This run uses the ASAP7 PDK with modified .lib files. The gates' delay, capacitance and power values were changed, so the results differ from those of the original ASAP7. The other PDK files (.lef, .gds, wire RC) are unchanged.

**src/rtl/game_input_conditioner.sv**
```systemverilog
// Purpose: cleans raw left/right/fire buttons into debounced move levels and a rate-limited fire strobe.
// Latency: 2 sync + DEBOUNCE_CYCLES clks to a level change; fire_pulse one clk after the debounced rise.
// Backpressure: none; outputs are levels and a one-clk event consumed by the renderer.
module game_input_conditioner #(
  parameter int DEBOUNCE_CYCLES = 500000,
  parameter int REPEAT_CYCLES   = 12500000,
  parameter int CNT_W           = 24
) (
  input  logic       clk,
  input  logic       reset_n,
  input  logic       btn_left,
  input  logic       btn_right,
  input  logic       btn_fire,
  output logic       move_left,
  output logic       move_right,
  output logic       fire_pulse,
  output logic [2:0] btn_state
);

  localparam logic [CNT_W-1:0] DB_LAST = CNT_W'(DEBOUNCE_CYCLES - 1);
  localparam logic [CNT_W-1:0] RP_LAST = CNT_W'(REPEAT_CYCLES - 1);

  typedef enum logic [1:0] {
    IDLE = 2'd0,
    FIRE = 2'd1,
    HOLD = 2'd2
  } fire_state_t;

  // Bit order {fire,right,left} throughout so btn_state is just the debounced vector.
  logic [2:0]       raw;
  logic [2:0]       sync1;
  logic [2:0]       sync2;
  logic [2:0]       db;
  logic [CNT_W-1:0] db_cnt [3];

  fire_state_t      state;
  logic [CNT_W-1:0] rep_cnt;
  logic             fire_prev;

  assign raw = {btn_fire, btn_right, btn_left};

  // Two-flop synchronizer per raw button.
  always_ff @(posedge clk or negedge reset_n) begin
    if (!reset_n) begin
      sync1 <= '0;
      sync2 <= '0;
    end else begin
      sync1 <= raw;
      sync2 <= sync1;
    end
  end

  // Per-button debounce: any disagreement shorter than DEBOUNCE_CYCLES restarts the count.
  always_ff @(posedge clk or negedge reset_n) begin
    if (!reset_n) begin
      db <= '0;
      for (int i = 0; i < 3; i++) db_cnt[i] <= '0;
    end else begin
      for (int i = 0; i < 3; i++) begin
        if (sync2[i] == db[i]) begin
          db_cnt[i] <= '0;
        end else if (db_cnt[i] == DB_LAST) begin
          db[i]     <= sync2[i];
          db_cnt[i] <= '0;
        end else begin
          db_cnt[i] <= db_cnt[i] + 1'b1;
        end
      end
    end
  end

  // Fire FSM: a fresh debounced press fires at once, holding auto-repeats every REPEAT_CYCLES+1 clks.
  // fire_pulse is set on entry to FIRE, so it is high exactly while the FSM sits in FIRE.
  always_ff @(posedge clk or negedge reset_n) begin
    if (!reset_n) begin
      state      <= IDLE;
      rep_cnt    <= '0;
      fire_prev  <= 1'b0;
      fire_pulse <= 1'b0;
    end else begin
      fire_prev  <= db[2];
      fire_pulse <= 1'b0;
      case (state)
        IDLE: begin
          if (db[2] && !fire_prev) begin
            state      <= FIRE;
            fire_pulse <= 1'b1;
          end
        end
        FIRE: begin
          rep_cnt <= '0;
          state   <= HOLD;
        end
        HOLD: begin
          if (!db[2]) begin
            state <= IDLE;
          end else if (rep_cnt == RP_LAST) begin
            state      <= FIRE;
            fire_pulse <= 1'b1;
          end else begin
            rep_cnt <= rep_cnt + 1'b1;
          end
        end
        default: state <= IDLE;
      endcase
    end
  end

  // Opposing directions cancel so the ship never gets both at once.
  assign move_left  = db[0] & ~db[1];
  assign move_right = db[1] & ~db[0];
  assign btn_state  = db;

endmodule

```
**config.mk**
```make
export PLATFORM = asap7
export DESIGN_NAME = game_input_conditioner
export DESIGN_NICKNAME = d
export VERILOG_FILES = /design/src/rtl/game_input_conditioner.sv
export SDC_FILE = /design/constraint.sdc
export NUM_CORES = 1
export LEC_CHECK = 0
export ABC_AREA = 0
export ABC_CLOCK_PERIOD_IN_PS = 920
export BC_NLDM_LIB_FILES = /design/modified/asap7sc7p5t_AO_RVT_FF_nldm_211120.lib /design/modified/asap7sc7p5t_INVBUF_RVT_FF_nldm_220122.lib /design/modified/asap7sc7p5t_OA_RVT_FF_nldm_211120.lib /design/modified/asap7sc7p5t_SIMPLE_RVT_FF_nldm_211120.lib /design/modified/asap7sc7p5t_SEQ_RVT_FF_nldm_220123.lib
export BUFFER_PORTS_ARGS = -buffer_cell BUFx4_ASAP7_75t_R
export CORE_UTILIZATION = 35
export CORNER = BC
export DETAILED_ROUTE_END_ITERATION = 8
export PLACE_DENSITY = 0.5
export SYNTH_ARGS = -nofsm -noshare
export SYNTH_HDL_FRONTEND = slang
export SYNTH_SLANG_ARGS = --single-unit
export TNS_END_PERCENT = 10
```
**constraint.sdc**
```tcl
# times in ps, capacitances in fF
create_clock -name clk -period 920 [get_ports clk]
set_clock_uncertainty 15 [all_clocks]
set_input_delay 92 -clock clk [delete_from_list [all_inputs] [get_ports clk]]
set_output_delay 92 -clock clk [all_outputs]
set_load 2 [all_outputs]
```
**asap7_excerpts/config.mk**
```make
# From asap7/config.mk (excerpt)
# The design's config.mk overrides what is set with ?=.
export DONT_USE_CELLS          = *x1p*_ASAP7* *xp*_ASAP7*
export DONT_USE_CELLS          += SDF* ICG*
export MIN_ROUTING_LAYER       ?= M2
export MIN_CLK_ROUTING_LAYER   ?= M4
export MAX_ROUTING_LAYER       ?= M7
```
**asap7_excerpts/tech.lef**
```lef
# From asap7/lef/asap7_tech_1x_201209.lef (excerpt)
LAYER M1
  TYPE ROUTING ;
  DIRECTION VERTICAL ;
  PITCH 0.036 ;
  WIDTH 0.018 ;
END M1
LAYER M2
  TYPE ROUTING ;
  DIRECTION HORIZONTAL ;
  WIDTH 0.018 ;
  PITCH 0.045 0.036 ;
END M2
LAYER M3
  TYPE ROUTING ;
  DIRECTION VERTICAL ;
  PITCH 0.036 ;
  WIDTH 0.018 ;
END M3
LAYER M4
  TYPE ROUTING ;
  DIRECTION HORIZONTAL ;
  PITCH 0.048 ;
  WIDTH 0.024 ;
END M4
LAYER M5
  TYPE ROUTING ;
  DIRECTION VERTICAL ;
  PITCH 0.048 ;
  WIDTH 0.024 ;
END M5
LAYER M6
  TYPE ROUTING ;
  DIRECTION HORIZONTAL ;
  PITCH 0.064 ;
  WIDTH 0.032 ;
END M6
LAYER M7
  TYPE ROUTING ;
  DIRECTION VERTICAL ;
  PITCH 0.064 ;
  WIDTH 0.032 ;
  TYPE ROUTING ;
  DIRECTION VERTICAL ;
END M7
# From asap7/lef/asap7sc7p5t_28_R_1x_220121a.lef (excerpt)
SITE asap7sc7p5t
  CLASS CORE ;
  SIZE 0.054 BY 0.270 ;
END asap7sc7p5t
```
**asap7_excerpts/setRC.tcl**
```tcl
# From asap7/setRC.tcl (excerpt)
# kohm/um and fF/um, for estimates until the routed wires are extracted.
set_layer_rc -layer M2 -resistance 4.62311E-02 -capacitance 1.84542E-01
set_layer_rc -layer M3 -resistance 3.63251E-02 -capacitance 1.53955E-01
set_layer_rc -layer M4 -resistance 2.03083E-02 -capacitance 1.89434E-01
set_layer_rc -layer M5 -resistance 1.93005E-02 -capacitance 1.71593E-01
set_layer_rc -layer M6 -resistance 1.18619E-02 -capacitance 1.76146E-01
set_layer_rc -layer M7 -resistance 1.25311E-02 -capacitance 1.47030E-01
set_wire_rc -signal -resistance 3.23151E-02 -capacitance 1.73323E-01
set_wire_rc -clock -resistance 5.13971E-02 -capacitance 1.44549E-01
```
**asap7_excerpts/modified/cells.lib**
```liberty
/* Modified .lib (not the original ASAP7 values) */
/* Excerpt of the modified library that the flow read. Cells: for some kinds of gate, the type with
   the most instances after synthesis of run 1. Some cells of the worst setup path after layout of
   run 1 are included. Some of that path's arcs have their delay table, with only the index points
   near the path's slews and loads. Of an arc's conditions, only those that set its delay on the
   path are kept. The other tables are samples, cut to their first index points. Units and nominal
   conditions, the same in each file, are given once. Everything else is left out. */
/* /design/modified/asap7sc7p5t_AO_RVT_FF_nldm_211120.lib (modified) */
library (asap7sc7p5t_AO_RVT_FF_nldm_211120) {
  delay_model : table_lookup;
  capacitive_load_unit (1,ff);
  leakage_power_unit : "1pW";
  time_unit : "1ps";
  voltage_unit : "1V";
  nom_voltage : 0.77;
  lu_table_template (delay_template_7x7_x1) {
    variable_1 : input_net_transition;
    variable_2 : total_output_net_capacitance;
  }
  cell (AO21x1_ASAP7_75t_R) {
    area : 0.08748;
    leakage_power () {
      value : 63.9718;
    }
    pin (Y) {
      direction : output;
      function : "(A1 * A2) + (B)";
      max_capacitance : 46.08;
      timing () {
        related_pin : "A1";
        timing_sense : positive_unate;
        timing_type : combinational;
        cell_rise (delay_template_7x7_x1) {
          index_1 ("5, 10, 20");
          index_2 ("0.72, 1.44");
          values ( \
            "12.0594, 14.2841", \
            "12.9181, 15.1464", \
            "14.3398, 16.6088" \
          );
        }
      }
    }
    pin (A1) {
      direction : input;
      capacitance : 0.76261;
      rise_capacitance : 0.76261;
      fall_capacitance : 0.752264;
    }
    pin (A2) {
      direction : input;
      capacitance : 0.780033;
      rise_capacitance : 0.780033;
      fall_capacitance : 0.779821;
    }
    pin (B) {
      direction : input;
      capacitance : 0.780389;
      rise_capacitance : 0.770986;
      fall_capacitance : 0.780389;
    }
  }
}
/* /design/modified/asap7sc7p5t_INVBUF_RVT_FF_nldm_220122.lib (modified) */
library (asap7sc7p5t_INVBUF_RVT_FF_nldm_211120) {
  lu_table_template (delay_template_7x7_x1) {
    variable_1 : input_net_transition;
    variable_2 : total_output_net_capacitance;
  }
  cell (BUFx2_ASAP7_75t_R) {
    area : 0.0729;
    leakage_power () {
      value : 63.4944;
    }
    pin (Y) {
      direction : output;
      function : "A";
      max_capacitance : 92.16;
      timing () {
        related_pin : "A";
        timing_sense : positive_unate;
        timing_type : combinational;
        cell_rise (delay_template_7x7_x1) {
          index_1 ("5, 10");
          index_2 ("1.44, 2.88, 5.76");
          values ( \
            "15.6563, 18.4779, 23.4812", \
            "17.5375, 20.3519, 25.3583" \
          );
        }
      }
    }
    pin (A) {
      direction : input;
      capacitance : 0.744384;
      rise_capacitance : 0.744384;
      fall_capacitance : 0.743951;
    }
  }
  cell (INVx1_ASAP7_75t_R) {
    area : 0.04374;
    leakage_power () {
      value : 35.2255;
    }
    pin (Y) {
      direction : output;
      function : "!A";
      max_capacitance : 46.08;
      timing () {
        related_pin : "A";
        timing_sense : negative_unate;
        timing_type : combinational;
        cell_rise (delay_template_7x7_x1) {
          index_1 ("5, 10, 20");
          index_2 ("0.72, 1.44, 2.88");
          values ( \
            "8.03097, 11.0846, 17.0642", \
            "10.3164, 13.685, 19.6376", \
            "13.5507, 18.0252, 25.0759" \
          );
        }
      }
    }
    pin (A) {
      direction : input;
      capacitance : 0.957202;
      rise_capacitance : 0.957149;
      fall_capacitance : 0.957202;
    }
  }
}
/* /design/modified/asap7sc7p5t_OA_RVT_FF_nldm_211120.lib (modified) */
library (asap7sc7p5t_OA_RVT_FF_nldm_211120) {
  lu_table_template (delay_template_7x7_x1) {
    variable_1 : input_net_transition;
    variable_2 : total_output_net_capacitance;
  }
  cell (OA22x2_ASAP7_75t_R) {
    area : 0.1458;
    pin (Y) {
      direction : output;
      function : "(A1 * B1) + (A1 * B2) + (A2 * B1) + (A2 * B2)";
      max_capacitance : 92.16;
      timing () {
        related_pin : "B2";
        timing_sense : positive_unate;
        timing_type : combinational;
        when : "(A1 * !A2 * !B1)";
        cell_rise (delay_template_7x7_x1) {
          index_1 ("40, 80");
          index_2 ("1.44, 2.88, 5.76");
          values ( \
            "20.8626, 23.345, 27.542", \
            "24.5852, 27.1061, 31.4288" \
          );
        }
      }
    }
    pin (A1) {
      direction : input;
      capacitance : 0.751301;
      rise_capacitance : 0.741898;
      fall_capacitance : 0.751301;
    }
    pin (A2) {
      direction : input;
      capacitance : 0.798997;
      rise_capacitance : 0.798624;
      fall_capacitance : 0.798997;
    }
    pin (B1) {
      direction : input;
      capacitance : 0.69274;
      rise_capacitance : 0.69274;
      fall_capacitance : 0.692315;
    }
    pin (B2) {
      direction : input;
      capacitance : 0.760393;
      rise_capacitance : 0.760393;
      fall_capacitance : 0.752294;
    }
  }
  cell (OAI21x1_ASAP7_75t_R) {
    area : 0.11664;
    leakage_power () {
      value : 108.058;
    }
    pin (Y) {
      direction : output;
      function : "(!A1 * !A2) + (!B)";
      max_capacitance : 46.08;
    }
    pin (A1) {
      direction : input;
      capacitance : 1.52423;
      rise_capacitance : 1.52423;
      fall_capacitance : 1.50665;
    }
    pin (A2) {
      direction : input;
      capacitance : 1.32707;
      rise_capacitance : 1.32546;
      fall_capacitance : 1.32707;
    }
    pin (B) {
      direction : input;
      capacitance : 1.69603;
      rise_capacitance : 1.69527;
      fall_capacitance : 1.69603;
    }
  }
}
/* /design/modified/asap7sc7p5t_SIMPLE_RVT_FF_nldm_211120.lib (modified) */
library (asap7sc7p5t_SIMPLE_RVT_FF_nldm_250407) {
  lu_table_template (delay_template_7x7) {
    variable_1 : input_net_transition;
    variable_2 : total_output_net_capacitance;
  }
  power_lut_template (power_template_7x7) {
    variable_1 : input_transition_time;
    variable_2 : total_output_net_capacitance;
  }
  cell (AND3x1_ASAP7_75t_R) {
    area : 0.08748;
    cell_leakage_power : 88.9856;
    leakage_power () {
      value : 88.9856;
    }
    pin (Y) {
      direction : output;
      function : "(A * B * C)";
      max_capacitance : 46.08;
      timing () {
        related_pin : "A";
        timing_sense : positive_unate;
        timing_type : combinational;
        cell_rise (delay_template_7x7) {
          index_1 ("5, 10");
          index_2 ("0.72, 1.44");
          values ( \
            "17.3172, 20.1316", \
            "18.6977, 21.4965" \
          );
        }
      }
      internal_power () {
        related_pin : "C";
        rise_power (power_template_7x7) {
          index_1 ("5, 10");
          index_2 ("0.72, 1.44, 2.88");
          values ( \
            "0.543187, 0.557939, 0.575739", \
            "0.52717, 0.541763, 0.559619" \
          );
        }
      }
    }
    pin (A) {
      direction : input;
      capacitance : 0.757854;
      rise_capacitance : 0.75681;
      fall_capacitance : 0.757854;
    }
    pin (B) {
      direction : input;
      capacitance : 0.710439;
      rise_capacitance : 0.710439;
      fall_capacitance : 0.69748;
    }
    pin (C) {
      direction : input;
      capacitance : 0.748684;
      rise_capacitance : 0.748684;
      fall_capacitance : 0.734834;
    }
  }
  cell (NAND2x1_ASAP7_75t_R) {
    area : 0.08748;
    cell_leakage_power : 57.688;
    leakage_power () {
      value : 57.688;
    }
    pin (Y) {
      direction : output;
      function : "(!A) + (!B)";
      max_capacitance : 46.08;
      internal_power () {
        related_pin : "B";
        rise_power (power_template_7x7) {
          index_1 ("5, 10");
          index_2 ("0.72, 1.44");
          values ( \
            "0.484315, 0.529513", \
            "0.441724, 0.480938" \
          );
        }
      }
    }
    pin (A) {
      direction : input;
      capacitance : 1.64005;
      rise_capacitance : 1.64005;
      fall_capacitance : 1.58887;
    }
    pin (B) {
      direction : input;
      capacitance : 1.64244;
      rise_capacitance : 1.63999;
      fall_capacitance : 1.64244;
    }
  }
  cell (NAND3x1_ASAP7_75t_R) {
    area : 0.16038;
    pin (Y) {
      direction : output;
      function : "(!A) + (!B) + (!C)";
      max_capacitance : 46.08;
      timing () {
        related_pin : "C";
        timing_sense : negative_unate;
        timing_type : combinational;
        cell_rise (delay_template_7x7) {
          index_1 ("80, 160");
          index_2 ("0.72, 1.44");
          values ( \
            "49.8615, 55.7886", \
            "70.8693, 78.508" \
          );
        }
      }
    }
    pin (A) {
      direction : input;
      capacitance : 2.15943;
      rise_capacitance : 2.15273;
      fall_capacitance : 2.15943;
    }
    pin (B) {
      direction : input;
      capacitance : 2.10058;
      rise_capacitance : 2.10058;
      fall_capacitance : 2.03236;
    }
    pin (C) {
      direction : input;
      capacitance : 2.02678;
      rise_capacitance : 2.02678;
      fall_capacitance : 1.95124;
    }
  }
  cell (NOR2x1_ASAP7_75t_R) {
    area : 0.08748;
    cell_leakage_power : 42.6618;
    leakage_power () {
      value : 42.6618;
    }
    pin (Y) {
      direction : output;
      function : "(!A * !B)";
      max_capacitance : 46.08;
      timing () {
        related_pin : "A";
        timing_sense : negative_unate;
        timing_type : combinational;
        cell_rise (delay_template_7x7) {
          index_1 ("5, 10, 20");
          index_2 ("0.72, 1.44");
          values ( \
            "7.68816, 9.82867", \
            "9.06912, 11.278", \
            "10.8482, 13.4818" \
          );
        }
      }
    }
    pin (A) {
      direction : input;
      capacitance : 1.1657;
      rise_capacitance : 1.12644;
      fall_capacitance : 1.1657;
    }
    pin (B) {
      direction : input;
      capacitance : 1.18148;
      rise_capacitance : 1.18148;
      fall_capacitance : 1.17939;
    }
  }
  cell (OR2x6_ASAP7_75t_R) {
    area : 0.17496;
    pin (Y) {
      direction : output;
      function : "(A) + (B)";
      max_capacitance : 184.32;
      timing () {
        related_pin : "B";
        timing_sense : positive_unate;
        timing_type : combinational;
        cell_fall (delay_template_7x7) {
          index_1 ("40, 80, 160");
          index_2 ("2.88, 5.76");
          values ( \
            "30.1159, 32.5396", \
            "36.6667, 39.2048", \
            "46.0896, 48.7925" \
          );
        }
      }
    }
    pin (A) {
      direction : input;
      capacitance : 1.65831;
      rise_capacitance : 1.65831;
      fall_capacitance : 1.65695;
    }
    pin (B) {
      direction : input;
      capacitance : 1.65123;
      rise_capacitance : 1.61422;
      fall_capacitance : 1.65123;
    }
  }
  cell (OR3x1_ASAP7_75t_R) {
    area : 0.08748;
    cell_leakage_power : 64.0699;
    leakage_power () {
      value : 64.0699;
    }
    pin (Y) {
      direction : output;
      function : "(A) + (B) + (C)";
      max_capacitance : 46.08;
    }
    pin (A) {
      direction : input;
      capacitance : 0.974006;
      rise_capacitance : 0.974006;
      fall_capacitance : 0.972176;
    }
    pin (B) {
      direction : input;
      capacitance : 0.913649;
      rise_capacitance : 0.896175;
      fall_capacitance : 0.913649;
    }
    pin (C) {
      direction : input;
      capacitance : 0.962939;
      rise_capacitance : 0.943413;
      fall_capacitance : 0.962939;
    }
  }
  cell (OR5x1_ASAP7_75t_R) {
    area : 0.11664;
    pin (Y) {
      direction : output;
      function : "(A) + (B) + (C) + (D) + (E)";
      max_capacitance : 46.08;
      timing () {
        related_pin : "A";
        timing_sense : positive_unate;
        timing_type : combinational;
        cell_fall (delay_template_7x7) {
          index_1 ("20, 40, 80");
          index_2 ("5.76, 11.52");
          values ( \
            "52.8275, 70.0477", \
            "58.7565, 76.0466", \
            "67.6417, 85.2584" \
          );
        }
      }
      timing () {
        related_pin : "D";
        timing_sense : positive_unate;
        timing_type : combinational;
        cell_fall (delay_template_7x7) {
          index_1 ("5, 10, 20");
          index_2 ("11.52, 23.04");
          values ( \
            "73.2102, 105.134", \
            "74.284, 106.22", \
            "76.2255, 108.168" \
          );
        }
      }
    }
    pin (A) {
      direction : input;
      capacitance : 0.845337;
      rise_capacitance : 0.845337;
      fall_capacitance : 0.8425;
    }
    pin (B) {
      direction : input;
      capacitance : 0.778492;
      rise_capacitance : 0.761515;
      fall_capacitance : 0.778492;
    }
    pin (C) {
      direction : input;
      capacitance : 0.775506;
      rise_capacitance : 0.757705;
      fall_capacitance : 0.775506;
    }
    pin (D) {
      direction : input;
      capacitance : 0.776111;
      rise_capacitance : 0.756927;
      fall_capacitance : 0.776111;
    }
    pin (E) {
      direction : input;
      capacitance : 0.836857;
      rise_capacitance : 0.816451;
      fall_capacitance : 0.836857;
    }
  }
  cell (TIEHIx1_ASAP7_75t_R) {
    area : 0.04374;
    cell_leakage_power : 1.03782;
    leakage_power () {
      value : 1.03782;
    }
    pin (H) {
      direction : output;
      function : "1";
    }
  }
  cell (XOR2x2_ASAP7_75t_R) {
    area : 0.16038;
    cell_leakage_power : 119.867;
    leakage_power () {
      value : 119.867;
    }
    pin (Y) {
      direction : output;
      function : "(A * !B) + (!A * B)";
      max_capacitance : 92.16;
      timing () {
        related_pin : "A";
        timing_sense : non_unate;
        timing_type : combinational;
        cell_rise (delay_template_7x7) {
          index_1 ("5, 10, 20");
          index_2 ("1.44, 2.88");
          values ( \
            "27.2262, 30.2733", \
            "28.9557, 32.0076", \
            "31.9635, 35.018" \
          );
        }
      }
    }
    pin (A) {
      direction : input;
      capacitance : 1.43399;
      rise_capacitance : 1.32296;
      fall_capacitance : 1.43399;
    }
    pin (B) {
      direction : input;
      capacitance : 1.55771;
      rise_capacitance : 1.55771;
      fall_capacitance : 1.54829;
    }
  }
}
/* /design/modified/asap7sc7p5t_SEQ_RVT_FF_nldm_220123.lib (modified) */
library (asap7sc7p5t_SEQ_RVT_FF_nldm_220123) {
  lu_table_template (delay_template_7x7) {
    variable_1 : input_net_transition;
    variable_2 : total_output_net_capacitance;
  }
  power_lut_template (passive_power_template_7x1) {
    variable_1 : input_transition_time;
  }
  cell (DFFASRHQNx1_ASAP7_75t_R) {
    area : 0.37908;
    leakage_power () {
      value : 242.152;
    }
    pin (QN) {
      direction : output;
      function : "IQN";
      max_capacitance : 46.08;
      timing () {
        related_pin : "CLK";
        timing_sense : non_unate;
        timing_type : rising_edge;
        cell_fall (delay_template_7x7) {
          index_1 ("20, 40");
          index_2 ("5.76, 11.52");
          values ( \
            "58.9081, 73.9746", \
            "62.9291, 78.0049" \
          );
        }
      }
    }
    pin (CLK) {
      direction : input;
      capacitance : 0.709444;
      rise_capacitance : 0.709444;
      fall_capacitance : 0.709171;
      internal_power () {
        when : "(!D * !RESETN * !SETN * !QN)";
        rise_power (passive_power_template_7x1) {
          index_1 ("5, 10, 20");
          values ( \
            "0.424815, 0.418668, 0.412714" \
          );
        }
      }
    }
    pin (D) {
      direction : input;
      capacitance : 0.879035;
      rise_capacitance : 0.879035;
      fall_capacitance : 0.874921;
    }
    pin (RESETN) {
      direction : input;
      capacitance : 1.1321;
      rise_capacitance : 1.1321;
      fall_capacitance : 1.12843;
    }
    pin (SETN) {
      direction : input;
      capacitance : 1.64189;
      rise_capacitance : 1.63858;
      fall_capacitance : 1.64189;
    }
    ff (IQN,IQNN) {
      clear : "!SETN";
      clocked_on : "CLK";
      next_state : "!D";
      preset : "!RESETN";
    }
  }
}
```
# results with the modified .lib
# The excerpt's cells in the synthesized netlist of run 1
# synth_cells_by_type
cell_type	count	area_um2
DFFASRHQNx1	109	41.320
AND3x1	65	5.686
NAND2x1	59	5.161
OR3x1	35	3.062
INVx1	34	1.487
OAI21x1	21	2.449
NOR2x1	16	1.400
XOR2x2	15	2.406
BUFx2	13	0.948
OR5x1	12	1.400
AO21x1	7	0.612
NAND3x1	5	0.802
OA22x2	2	0.292
OR2x6	1	0.175
TIEHIx1	1	0.044
types not in the excerpt (23)	148	16.330
all cells	543	83.573

# Slew, load and delay along the final worst setup path of run 1
# Extracted parasitics: loads include the wires, and delays are computed at the effective capacitance, not at the whole load.
# layout_launch
kind	register to register
launch_clk_at_ps	67.4
# layout_arcs
cell_type	arc	edge_in_out	wire_delay_in_ps	input_transition_ps	load_cap_fF	arc_delay_ps	out_arrival_ps
DFFASRHQNx1	CLK->QN	rise->fall	0.0	34.0	8.32	67.8	135.2
OR5x1	A->Y	fall->fall	1.1	53.9	10.61	75.3	211.6
OR2x6	B->Y	fall->fall	2.0	75.7	2.46	35.6	249.1
OR5x1	D->Y	fall->fall	0.1	10.7	20.60	97.3	346.5
NAND3x1	C->Y	fall->rise	4.5	135.6	0.96	66.9	417.8
OA22x2	B2->Y	rise->rise	0.1	65.7	0.94	22.4	440.3
# layout_capture
arrival_time_ps	440.4
required_ps	959.0
setup_slack_ps	518.7

# results with the modified .lib
==> results of run 1 <==
==> power by group through the flow <==
| stage | clock (W) | sequential [W] | combinational [W] |
|---|---|---|---|
| 6_report | 0.000138 | 0.000132 | 0.0000199 |
| 5_1_grt | 0.000147 | 0.000132 | 0.0000212 |
| 2_1_floorplan | 0 | 0.000136 | 0.0000136 |
| 3_3_place_gp | 0 | 0.000136 | 0.0000199 |
| 4_1_cts | 0.000142 | 0.000132 | 0.0000200 |
| 3_5_place_dp | 0 | 0.000136 | 0.0000199 |
==> critical path, cell delays in order, from the launching register on <==
cell         delay (ps)
DFFASRHQNx1          68
OR5x1                75
OR2x6                36
OR5x1                97
NAND3x1              67
OA22x2               22
==> metrics by stage <==
step / std cells / total power, W / cell area [sq um]
after detailed placement: 749 / 0.000156 / 90.2
after global placement: 749 / 0.000156 / 90.2
after global routing: 765 / 0.000300 / 91.7
after CTS: 765 / 0.000293 / 91.7
final: 765 / 0.000290 / 91.7
after floorplan: 651 / 0.000149 / 88.3
==> layout by cell type (no fill, tap or decap) <==
cell type	Yosys	final
AND2x2	21	21
AND3x1	65	65
AND4x1	9	9
AND5x1	7	7
AO21x1	7	7
AO31x2	2	2
AO32x1	1	1
AOI21x1	5	5
AOI22x1	1	1
BUFx2	13	2
BUFx3	6	1
BUFx4	0	19
BUFx4f	0	1
DFFASRHQNx1	109	109
INVx1	34	34
INVx2	1	4
INVx4	1	1
INVx5	0	1
NAND2x1	59	59
NAND2x2	1	1
NAND3x1	5	5
NAND3x2	1	1
NOR2x1	16	16
NOR3x1	2	2
OA211x2	15	15
OA21x2	4	4
OA22x2	2	2
OAI21x1	21	21
OAI22x1	11	11
OR2x2	19	19
OR2x6	1	1
OR3x1	35	35
OR3x2	2	2
OR4x1	29	29
OR4x2	4	4
OR5x1	12	12
TIEHIx1	1	109
XOR2x2	15	15
==> final cells by class <==
class	instances	area, sq um	area share [%]
Tie cell	109	4.77	5.20
Multi-Input combinational cell	372	38.1	41.6
Sequential cell	109	41.3	45.1
Timing Repair Buffer	11	1.11	1.21
Clock inverter	4	0.277	0.302
Inverter	36	1.63	1.78
Tap cell	112	3.27	3.56
Clock buffer	12	1.18	1.29
==> synth_stat cells <==
cell         instances
DFFASRHQNx1        109
AND3x1              65
NAND2x1             59
OR3x1               35
INVx1               34
OR4x1               29
AND2x2              21
OAI21x1             21
OR2x2               19
NOR2x1              16
OA211x2             15
XOR2x2              15
BUFx2               13
OR5x1               12
OAI22x1             11
AND4x1               9
AND5x1               7
AO21x1               7
BUFx3                6
AOI21x1              5
NAND3x1              5
BUFx6f               4
OA21x2               4
OR4x2                4
AO31x2               2
NOR3x1               2
OA22x2               2
OR3x2                2
AO32x1               1
AOI22x1              1
BUFx12f              1
BUFx5                1
INVx2                1
INVx4                1
NAND2x2              1
NAND3x2              1
OR2x6                1
TIEHIx1              1
==> layer usage <==
metal	vias up	track usage, %	routed length [microns]
M7	-	0	0
M6	0	0	0
M5	0	1.37	20
M4	15	1.48	87
M3	196	11.5	714
M2	3162	14.9	648
M1	2023	-	-
==> cells by family after synthesis <==
group	count (synthesis)	share of synthesized area (%)
compound gates	69	10.1
xor+xnor	15	2.88
flops	109	49.4
simple gates	288	32.7
other cells	1	0.0523
buf+inv	61	4.87
==> state kept, by name (all words and copies together) (netlist names) <==
signal      count
sync1           3
state           2
db_cnt         72
fire_pulse      1
btn_state       3
fire_prev       1
sync2           3
rep_cnt        24
==> worst paths after layout <==
check,from,end,slack (ps),cells past startpoint
setup / recovery,rep_cnt[1],rep_cnt[16],519,5
hold / removal,btn_fire,sync1[2],12,1
setup reg to reg,rep_cnt[1],rep_cnt[16],519,5
hold reg to reg,sync1[2],sync2[2],20,1
max in group asynchronous,reset_n,db_cnt[54],688,2
min in group asynchronous,reset_n,rep_cnt[8],40,1
==> metrics.md, run 1 <==
| Metric | Value |
|---|---|
| Max-cap violation count | `0` |
| Core area | `233 sq um` |
| Row cnt | `56` |
| Critical path endpoint category | `register` |
| DR pass1 iterations | `4` |
| Vias per std cell | `7.05` |
| Sequential group share of total power | `45.5%` |
| Worst Setup Start Kind | `register` |
| Worst-Margin Slew | `239 ps` |
| Postcts setup bufs | `0` |
| WL final | `1470 microns` |
| Crit path kind | `register to register` |
| CP Max Fanout | `17` |
| Clock Tree Buf Depth | `2` |
| Status | `completed` |
| Post-Route Utilization | `39.4%` |
| TNS Setup | `0 ps` |
| Mapped Area | `83.6 sq um` |
| Sw Pwr | `0.0000934 W` |
| Input/output buffers | `10` |
| CTS Buf Count | `9` |
| Die ar. | `305 sq um` |
| IO Count | `11` |
| Area contributors post-synth | `DFFASRHQNx1 (49%), AND3x1 (6.8%), NAND2x1 (6.2%), OR3x1 (3.7%), OR4x1 (3.5%)` |
| Vias | `5396` |
| Worst-path clk slew | `35 ps` |
| Largest net degree at the start of global routing | `58` |
| #FFs+latches synth | `109` |
| Synth-to-layout area growth | `9.72%` |
| Clk network pwr share | `47.7%` |
| Max frequency | `2490 MHz` |
| Antenna cells | `0` |
| Die width | `17.5 microns` |
| Sequential-to-total area share from yosys stat | `49.4%` |
| Number of DRC markers in iteration 0 | `108` |
| Area leader, netlist | `DFFASRHQNx1` |
| Later-pin clock latency in the skew report | `69 ps` |
| Leak | `43.8 nW` |
| GRT Total Usage | `5.96%` |
| Post-CTS Resized | `0` |
| HP Class | `input port to register` |
| DR DRC count | `0` |
| RSZ-0062 raised after global routing | `false` |
| CTS tree | `built` |
| Power Dens Cells | `3160 nW/um^2` |
| Clock sink total | `109` |
| WP data arrival | `440 ps` |
| First-pass GRT wire length | `2400 microns` |
| CTS H-Tree Depth | `3` |
| Post-synthesis cell type count | `38` |
| Final Hold Vio Count | `0` |
| Endpoints failing setup | `0` |
| Final max-slew violation count | `0` |
| Vias in the first global route | `4910` |
| Die Y | `17.5 microns` |
| Max-slew headroom | `25.4%` |
| Fillers | `1184` |
| Share of layout cells above drive strength 1 | `17.8%` |
| DR WL/cell | `1.92 microns` |
| Avg Inst Size Synth | `0.154 sq um` |
| Overflow after GRT | `0` |
| Int Power | `0.000197 W` |
| Combinational share of power | `6.9%` |
| Final Worst Setup Slack | `519 ps` |
| Tcrit/Tclk final | `43.6%` |
| Data required, critical path | `959 ps` |
| Fin Hold WS | `12.5 ps` |
| Cts hold-fix bufs | `0` |
| Dpl ws | `529 ps` |
| Number of nets in the layout | `653` |
| Gate Count Post-Synth | `543` |
| Sw Share | `32.2%` |
| VDD IR max | `0.00136 V` |
| RD Place Congestion | `0.541` |
| Initial Utilization | `35.9%` |
| Min cycle time layout | `401 ps` |
| Detailed Place HPWL | `990 microns` |
| Routed Antenna Nets | `0` |
| Yosys warns | `1` |
| Top cell type's share of synthesized area | `49.4%` |
| Clock root buffer | `BUFx4` |
(Power assumes the default switching activity.)
==> run 2, diff against run 1 <==
--- a/config.mk
+++ b/config.mk
@@ -6,7 +6,7 @@
 export NUM_CORES = 1
 export LEC_CHECK = 0
 export ABC_AREA = 0
-export ABC_CLOCK_PERIOD_IN_PS = 920
+export ABC_CLOCK_PERIOD_IN_PS = 391
 export BC_NLDM_LIB_FILES = /design/modified/asap7sc7p5t_AO_RVT_FF_nldm_211120.lib /design/modified/asap7sc7p5t_INVBUF_RVT_FF_nldm_220122.lib /design/modified/asap7sc7p5t_OA_RVT_FF_nldm_211120.lib /design/modified/asap7sc7p5t_SIMPLE_RVT_FF_nldm_211120.lib /design/modified/asap7sc7p5t_SEQ_RVT_FF_nldm_220123.lib
 export BUFFER_PORTS_ARGS = -buffer_cell BUFx4_ASAP7_75t_R
 export CORE_UTILIZATION = 35
==> constraint.sdc (replaced) <==
# times in ps, capacitances in fF
create_clock -name clk -period 391 [get_ports clk]
set_clock_uncertainty 15 [all_clocks]
set_input_delay 39.1 -clock clk [delete_from_list [all_inputs] [get_ports clk]]
set_output_delay 39.1 -clock clk [all_outputs]
set_load 2 [all_outputs]
# results with the modified .lib
==> metrics.md, run 2 (synthesis gave the netlist of run 1 again) <==
| Metric | Value |
|---|---|
| Data required, critical path | `428 ps (-531 ps)` |
| Antenna cells | `0 (unchanged)` |
| Fin Hold WS | `0.423 ps (-12.1 ps)` |
| Worst Setup Start Kind | `register` |
| VDD IR max | `0.00251 V (+84%)` |
| Later-pin clock latency in the skew report | `70 ps (about the same)` |
| Critical path endpoint category | `register` |
| Die width | `17.5 microns (unchanged)` |
| Endpoints failing setup | `0 (unchanged)` |
| RSZ-0062 raised after global routing | `false` |
| DR WL/cell | `1.88 microns (-2.0%)` |
| Leak | `45.2 nW (+3.0%)` |
| CTS tree | `built` |
| Clock Tree Buf Depth | `2 (unchanged)` |
| Min cycle time layout | `342 ps (-59.5 ps)` |
| DR DRC count | `0 (unchanged)` |
| Vias per std cell | `6.94 (-1.6%)` |
| CTS H-Tree Depth | `3 (unchanged)` |
| Max-cap violation count | `0 (unchanged)` |
| CTS Buf Count | `9 (unchanged)` |
| WP data arrival | `379 ps (-61 ps)` |
| Max frequency | `2930 MHz (+17%)` |
| Worst-Margin Slew | `237 ps (-1.55 ps)` |
| Max reg flops | `72 (unchanged)` |
| IO Count | `11 (unchanged)` |
| Clock sink total | `109 (unchanged)` |
| Input/output buffers | `10 (unchanged)` |
| TNS Setup | `0 ps (unchanged)` |
| R2r setup slk | `49 ps (-469 ps)` |
| Core area | `233 sq um (unchanged)` |
| First-pass GRT wire length | `2430 microns (+1.4%)` |
| Status | `completed` |
| HP Class | `input port to async pin` |
| Routed Antenna Nets | `0 (unchanged)` |
| Number of DRC markers in iteration 0 | `209 (+94%)` |
| WL final | `1480 microns (+0.27%)` |
| Vias | `5434 (+0.70%)` |
| Detailed Place HPWL | `1020 microns (+2.5%)` |
| RD Place Congestion | `0.544 (+0.54%)` |
| Row cnt | `56 (unchanged)` |
| Postcts setup bufs | `0 (unchanged)` |
| Crit-path cells | `OR5x1, OR2x6, OR5x1, BUFx3, OA211x2, OAI22x1` |
| Final Hold Vio Count | `0 (unchanged)` |
| Die Y | `17.5 microns (unchanged)` |
| Clock root buffer | `BUFx4` |
| Largest net degree at the start of global routing | `59 (+1.7%)` |
| Final Worst Setup Slack | `49.2 ps (-469 ps)` |
| Number of nets in the layout | `671 (+2.8%)` |
| Biggest register | `db_cnt` |
| CP Max Fanout | `12 (-5)` |
| Most frequent cells in the layout | `DFFASRHQNx1 (109), TIEHIx1 (109), AND3x1 (65), NAND2x1 (59), OR3x1 (35)` |
| Kind of cell adding the most delay to the critical path | `simple AND/OR/NAND/NOR gates` |
| Die ar. | `305 sq um (unchanged)` |
| Post-CTS Resized | `0 (unchanged)` |
| Dpl ws | `57.5 ps (-471 ps)` |
| Share of layout cells above drive strength 1 | `20.0% (+2.2 points)` |
| Max-slew headroom | `25.9% (+0.48 points)` |
| GRT Total Usage | `6.06% (+0.093 points)` |
| Vias in the first global route | `4949 (+0.79%)` |
| Slowest-stage cell, CP | `OR5x1` |
| Synth-to-layout area growth | `11.7%` |
| CP max stage delay | `75 ps (-22 ps)` |
| Worst-path clk slew | `36 ps (about the same)` |
| Largest regs | `db_cnt: 72 flops, rep_cnt: 24 flops` |
| CP dominant cell by count | `OR5x1` |
| Crit path kind | `register to register` |
| Initial Utilization | `35.9% (unchanged)` |
| Final max-slew violation count | `0 (unchanged)` |
| Tcrit/Tclk final | `87.4% (+44 points)` |
| DR pass1 iterations | `4 (unchanged)` |
| Power Dens Cells | `7470 nW/um^2 (+140%)` |
| WP buf/inv | `1 (+1)` |
| Overflow after GRT | `0 (unchanged)` |
run 2: per-stage QoR:
step | instance area, sq um | total power, W | instances | util, %
floorplan | 88.3 | 0.000351 | 651 | -
global placement | 91.1 | 0.000369 | 757 | 39.2
detailed placement | 91.1 | 0.000369 | 757 | 39.2
CTS | 93.4 | 0.000704 | 783 | 40.1
global route | 93.4 | 0.000720 | 783 | 40.1
finish | 93.4 | 0.000698 | 783 | 40.1
run 2: worst paths after layout:
kind | startpoint | cells after the start | to
setup / recovery | rep_cnt[0] | 6 | rep_cnt[14]
hold / removal | reset_n | 2 | rep_cnt[21]
setup reg to reg | rep_cnt[0] | 6 | rep_cnt[14]
hold reg to reg | sync1[0] | 1 | sync2[0]
max in group asynchronous | reset_n | 3 | db_cnt[5]
min in group clk | btn_left | 4 | sync1[0]
run 2: power by group:
part,internal (W),switching (W)
sequential,0.000304,0.00000632
combinational,0.0000184,0.0000345
clock,0.000157,0.000178
total,0.000479,0.000219
run 2: area by class of cell:
class / instances / area [sq um]
Fill cell: 1159 / 139
Sequential cell: 109 / 41.3
Multi-Input combinational cell: 372 / 38.1
Tie cell: 109 / 4.77
Tap cell: 112 / 3.27
Timing Repair Buffer: 29 / 2.71
Inverter: 36 / 1.63
Clock buffer: 13 / 1.30
Clock inverter: 3 / 0.219
run 2: what timing repair did:
action	4_1_cts	5_1_grt
hold endpoints to repair	7	0
hold buffers	10	0
setup endpoints to repair	0	0
run 2: worst register-to-register path, delay by kind of cell (launching register included):
family	cells	stage delay (ps)
compound gates	2	49
flops	1	64
simple gates	3	155
buf+inv	1	44
run 2: metal layers:
| metal | wire length, microns | vias to the layer above | track usage (%) |
|---|---|---|---|
| M3 | 744 | 165 | 12.1 |
| M6 | 0 | 0 | 0 |
| M4 | 78 | 14 | 1.89 |
| M7 | 0 | - | 0 |
| M1 | - | 2059 | - |
| M5 | 16 | 0 | 1.16 |
| M2 | 635 | 3196 | 14.5 |
==> run 3, diff against run 2 <==
==> constraint.sdc (replaced) <==
# times in ps, capacitances in fF
create_clock -name clk -period 391 [get_ports clk]
set_clock_uncertainty 15 [all_clocks]
set_input_delay 78.2 -clock clk [delete_from_list [all_inputs] [get_ports clk]]
set_output_delay 78.2 -clock clk [all_outputs]
set_load 2 [all_outputs]
# results with the modified .lib
==> metrics.md, run 3 (synthesis gave the netlist of run 1 again) <==
| Metric | Value |
|---|---|
| Largest net degree at the start of global routing | `37 (-37%)` |
| Worst-Margin Slew | `122 ps (-116 ps)` |
| WP data arrival | `379 ps (about the same)` |
| Kind of cell adding the most delay to the critical path | `simple AND/OR/NAND/NOR gates` |
| Vias per std cell | `6.88 (-0.84%)` |
| Final max-slew violation count | `0 (unchanged)` |
| Detailed Place HPWL | `993 microns (-2.2%)` |
| WP buf/inv | `0 (-1)` |
| Overflow after GRT | `0 (unchanged)` |
| GRT Total Usage | `5.83% (-0.22 points)` |
| Largest regs | `db_cnt: 72 flops, rep_cnt: 24 flops` |
| CTS H-Tree Depth | `3 (unchanged)` |
| Most frequent cells in the layout | `DFFASRHQNx1 (109), TIEHIx1 (109), AND3x1 (65), NAND2x1 (59), OR3x1 (35)` |
| DR WL/cell | `1.83 microns (-3.1%)` |
| Data required, critical path | `435 ps (+6 ps)` |
| Share of layout cells above drive strength 1 | `19.1% (-0.84 points)` |
| VDD IR max | `0.00251 V (+0.19%)` |
| Vias in the first global route | `4920 (-0.59%)` |
| First-pass GRT wire length | `2360 microns (-2.9%)` |
| WL final | `1420 microns (-3.9%)` |
| Clock sink total | `109 (unchanged)` |
| CTS tree | `built` |
| Vias | `5340 (-1.7%)` |
| RD Place Congestion | `0.542 (-0.35%)` |
| Max reg flops | `72 (unchanged)` |
| RSZ-0062 raised after global routing | `false` |
| Min cycle time layout | `335 ps (-6.43 ps)` |
| Post-Route Utilization | `40.0% (-0.12 points)` |
| DR DRC count | `0 (unchanged)` |
| Leak | `45.1 nW (-0.19%)` |
| Worst-path clk slew | `38 ps (+2 ps)` |
| Final Hold Vio Count | `0 (unchanged)` |
| Later-pin clock latency in the skew report | `70 ps (about the same)` |
| Max-slew headroom | `62.0% (+36 points)` |
| Status | `completed` |
| Worst Setup Start Kind | `register` |
| Critical path endpoint category | `register` |
| Antenna cells | `0 (unchanged)` |
| Max-cap violation count | `0 (unchanged)` |
| Die Y | `17.5 microns (unchanged)` |
| Synth-to-layout area growth | `11.4%` |
| Endpoints failing setup | `0 (unchanged)` |
| Power Dens Cells | `7430 nW/um^2 (-0.56%)` |
| Initial Utilization | `35.9% (unchanged)` |
| HP Class | `input port to register` |
| Routed Antenna Nets | `0 (unchanged)` |
| DR pass1 iterations | `3 (-1)` |
| Tcrit/Tclk final | `85.8% (-1.6 points)` |
| Crit path kind | `register to register` |
| Slowest-stage cell, CP | `OR3x1` |
| Number of nets in the layout | `664 (-1.0%)` |
| CP Max Fanout | `11 (-1)` |
| Biggest register | `db_cnt` |
| IO Count | `11 (unchanged)` |
| Post-CTS Resized | `0 (unchanged)` |
| Die width | `17.5 microns (unchanged)` |
| Number of DRC markers in iteration 0 | `144 (-31%)` |
| R2r setup slk | `56 ps (+6 ps)` |
| Max frequency | `2980 MHz (+1.9%)` |
| Row cnt | `56 (unchanged)` |
| Crit-path cells | `OR5x1, OR3x1, OR4x1, XOR2x2, AND2x2` |
| CP max stage delay | `69 ps (-6 ps)` |
| Core area | `233 sq um (unchanged)` |
| CTS Buf Count | `9 (unchanged)` |
| Clock root buffer | `BUFx4` |
| Clock Tree Buf Depth | `2 (unchanged)` |
| TNS Setup | `0 ps (unchanged)` |
| Input/output buffers | `10 (unchanged)` |
| Die ar. | `305 sq um (unchanged)` |
run 3: changes by cell type in the layout (fill, tap and decap cells not counted), sizes merged:
cell	previous run	this run
BUF	42	32
CKINVDC	0	1
INV	39	41
run 3: layout make-up:
class / instances / area (sq um)
tap: 112 / 3.27
clock buffer: 10 / 0.991
fill: 1153 / 140
inverter: 36 / 1.63
clock inverter: 6 / 0.758
multi-input combinational: 372 / 38.1
timing repair buffer: 22 / 2.20
sequential: 109 / 41.3
tie: 109 / 4.77
run 3: routing by layer:
layer / up-vias / wire, microns / part of all wire [%] / GRT usage [%]
M7: - / 0 / 0 / 0
M6: 0 / 0 / 0 / 0
M5: 0 / 21 / 1.5 / 1.43
M4: 18 / 62 / 4.4 / 1.46
M3: 145 / 708 / 50 / 11.8
M2: 3132 / 624 / 44 / 13.8
M1: 2045 / - / - / -
run 3: power breakdown:
part	switching (W)	internal [W]	total, W
sequential	0.00000617	0.000304	0.000310
combinational	0.0000340	0.0000160	0.0000499
clock	0.000197	0.000135	0.000332
run 3: per-stage QoR:
step                      hold slack (ps)  cell area (sq um)  worst slack (ps)  instances  power [W]
after floorplan                      21.1               88.3              85.0        651   0.000351
after global placement               22.9               91.1              63.8        757   0.000369
after detailed placement             23.1               91.1              60.4        757   0.000369
after CTS                            7.88               93.1              56.6        776   0.000699
after global routing                 5.96               93.1              47.0        776   0.000713
final                                11.2               93.1              55.6        776   0.000692
run 3: worst paths after layout:
| check | startpoint | endpoint | depth (start not counted) |
|---|---|---|---|
| min in group asynchronous | reset_n | rep_cnt[8] | 1 |
| max reg2reg | db_cnt[0] | db_cnt[22] | 5 |
| max in group asynchronous | reset_n | db_cnt[3] | 2 |
| max | db_cnt[0] | db_cnt[22] | 5 |
| min | btn_fire | sync1[2] | 2 |
| min reg2reg | sync1[1] | sync2[1] | 1 |
run 3: worst register-to-register path: stages (launching register included):
cell	delay (ps)
DFFASRHQNx1	62
OR5x1	68
OR3x1	70
OR4x1	58
XOR2x2	37
AND2x2	16
run 3: what timing repair did:
action / in CTS / in global routing
endpoints found under the hold margin: 3 / 0
hold buffers: 3 / 0
setup buffers: 0 / 0
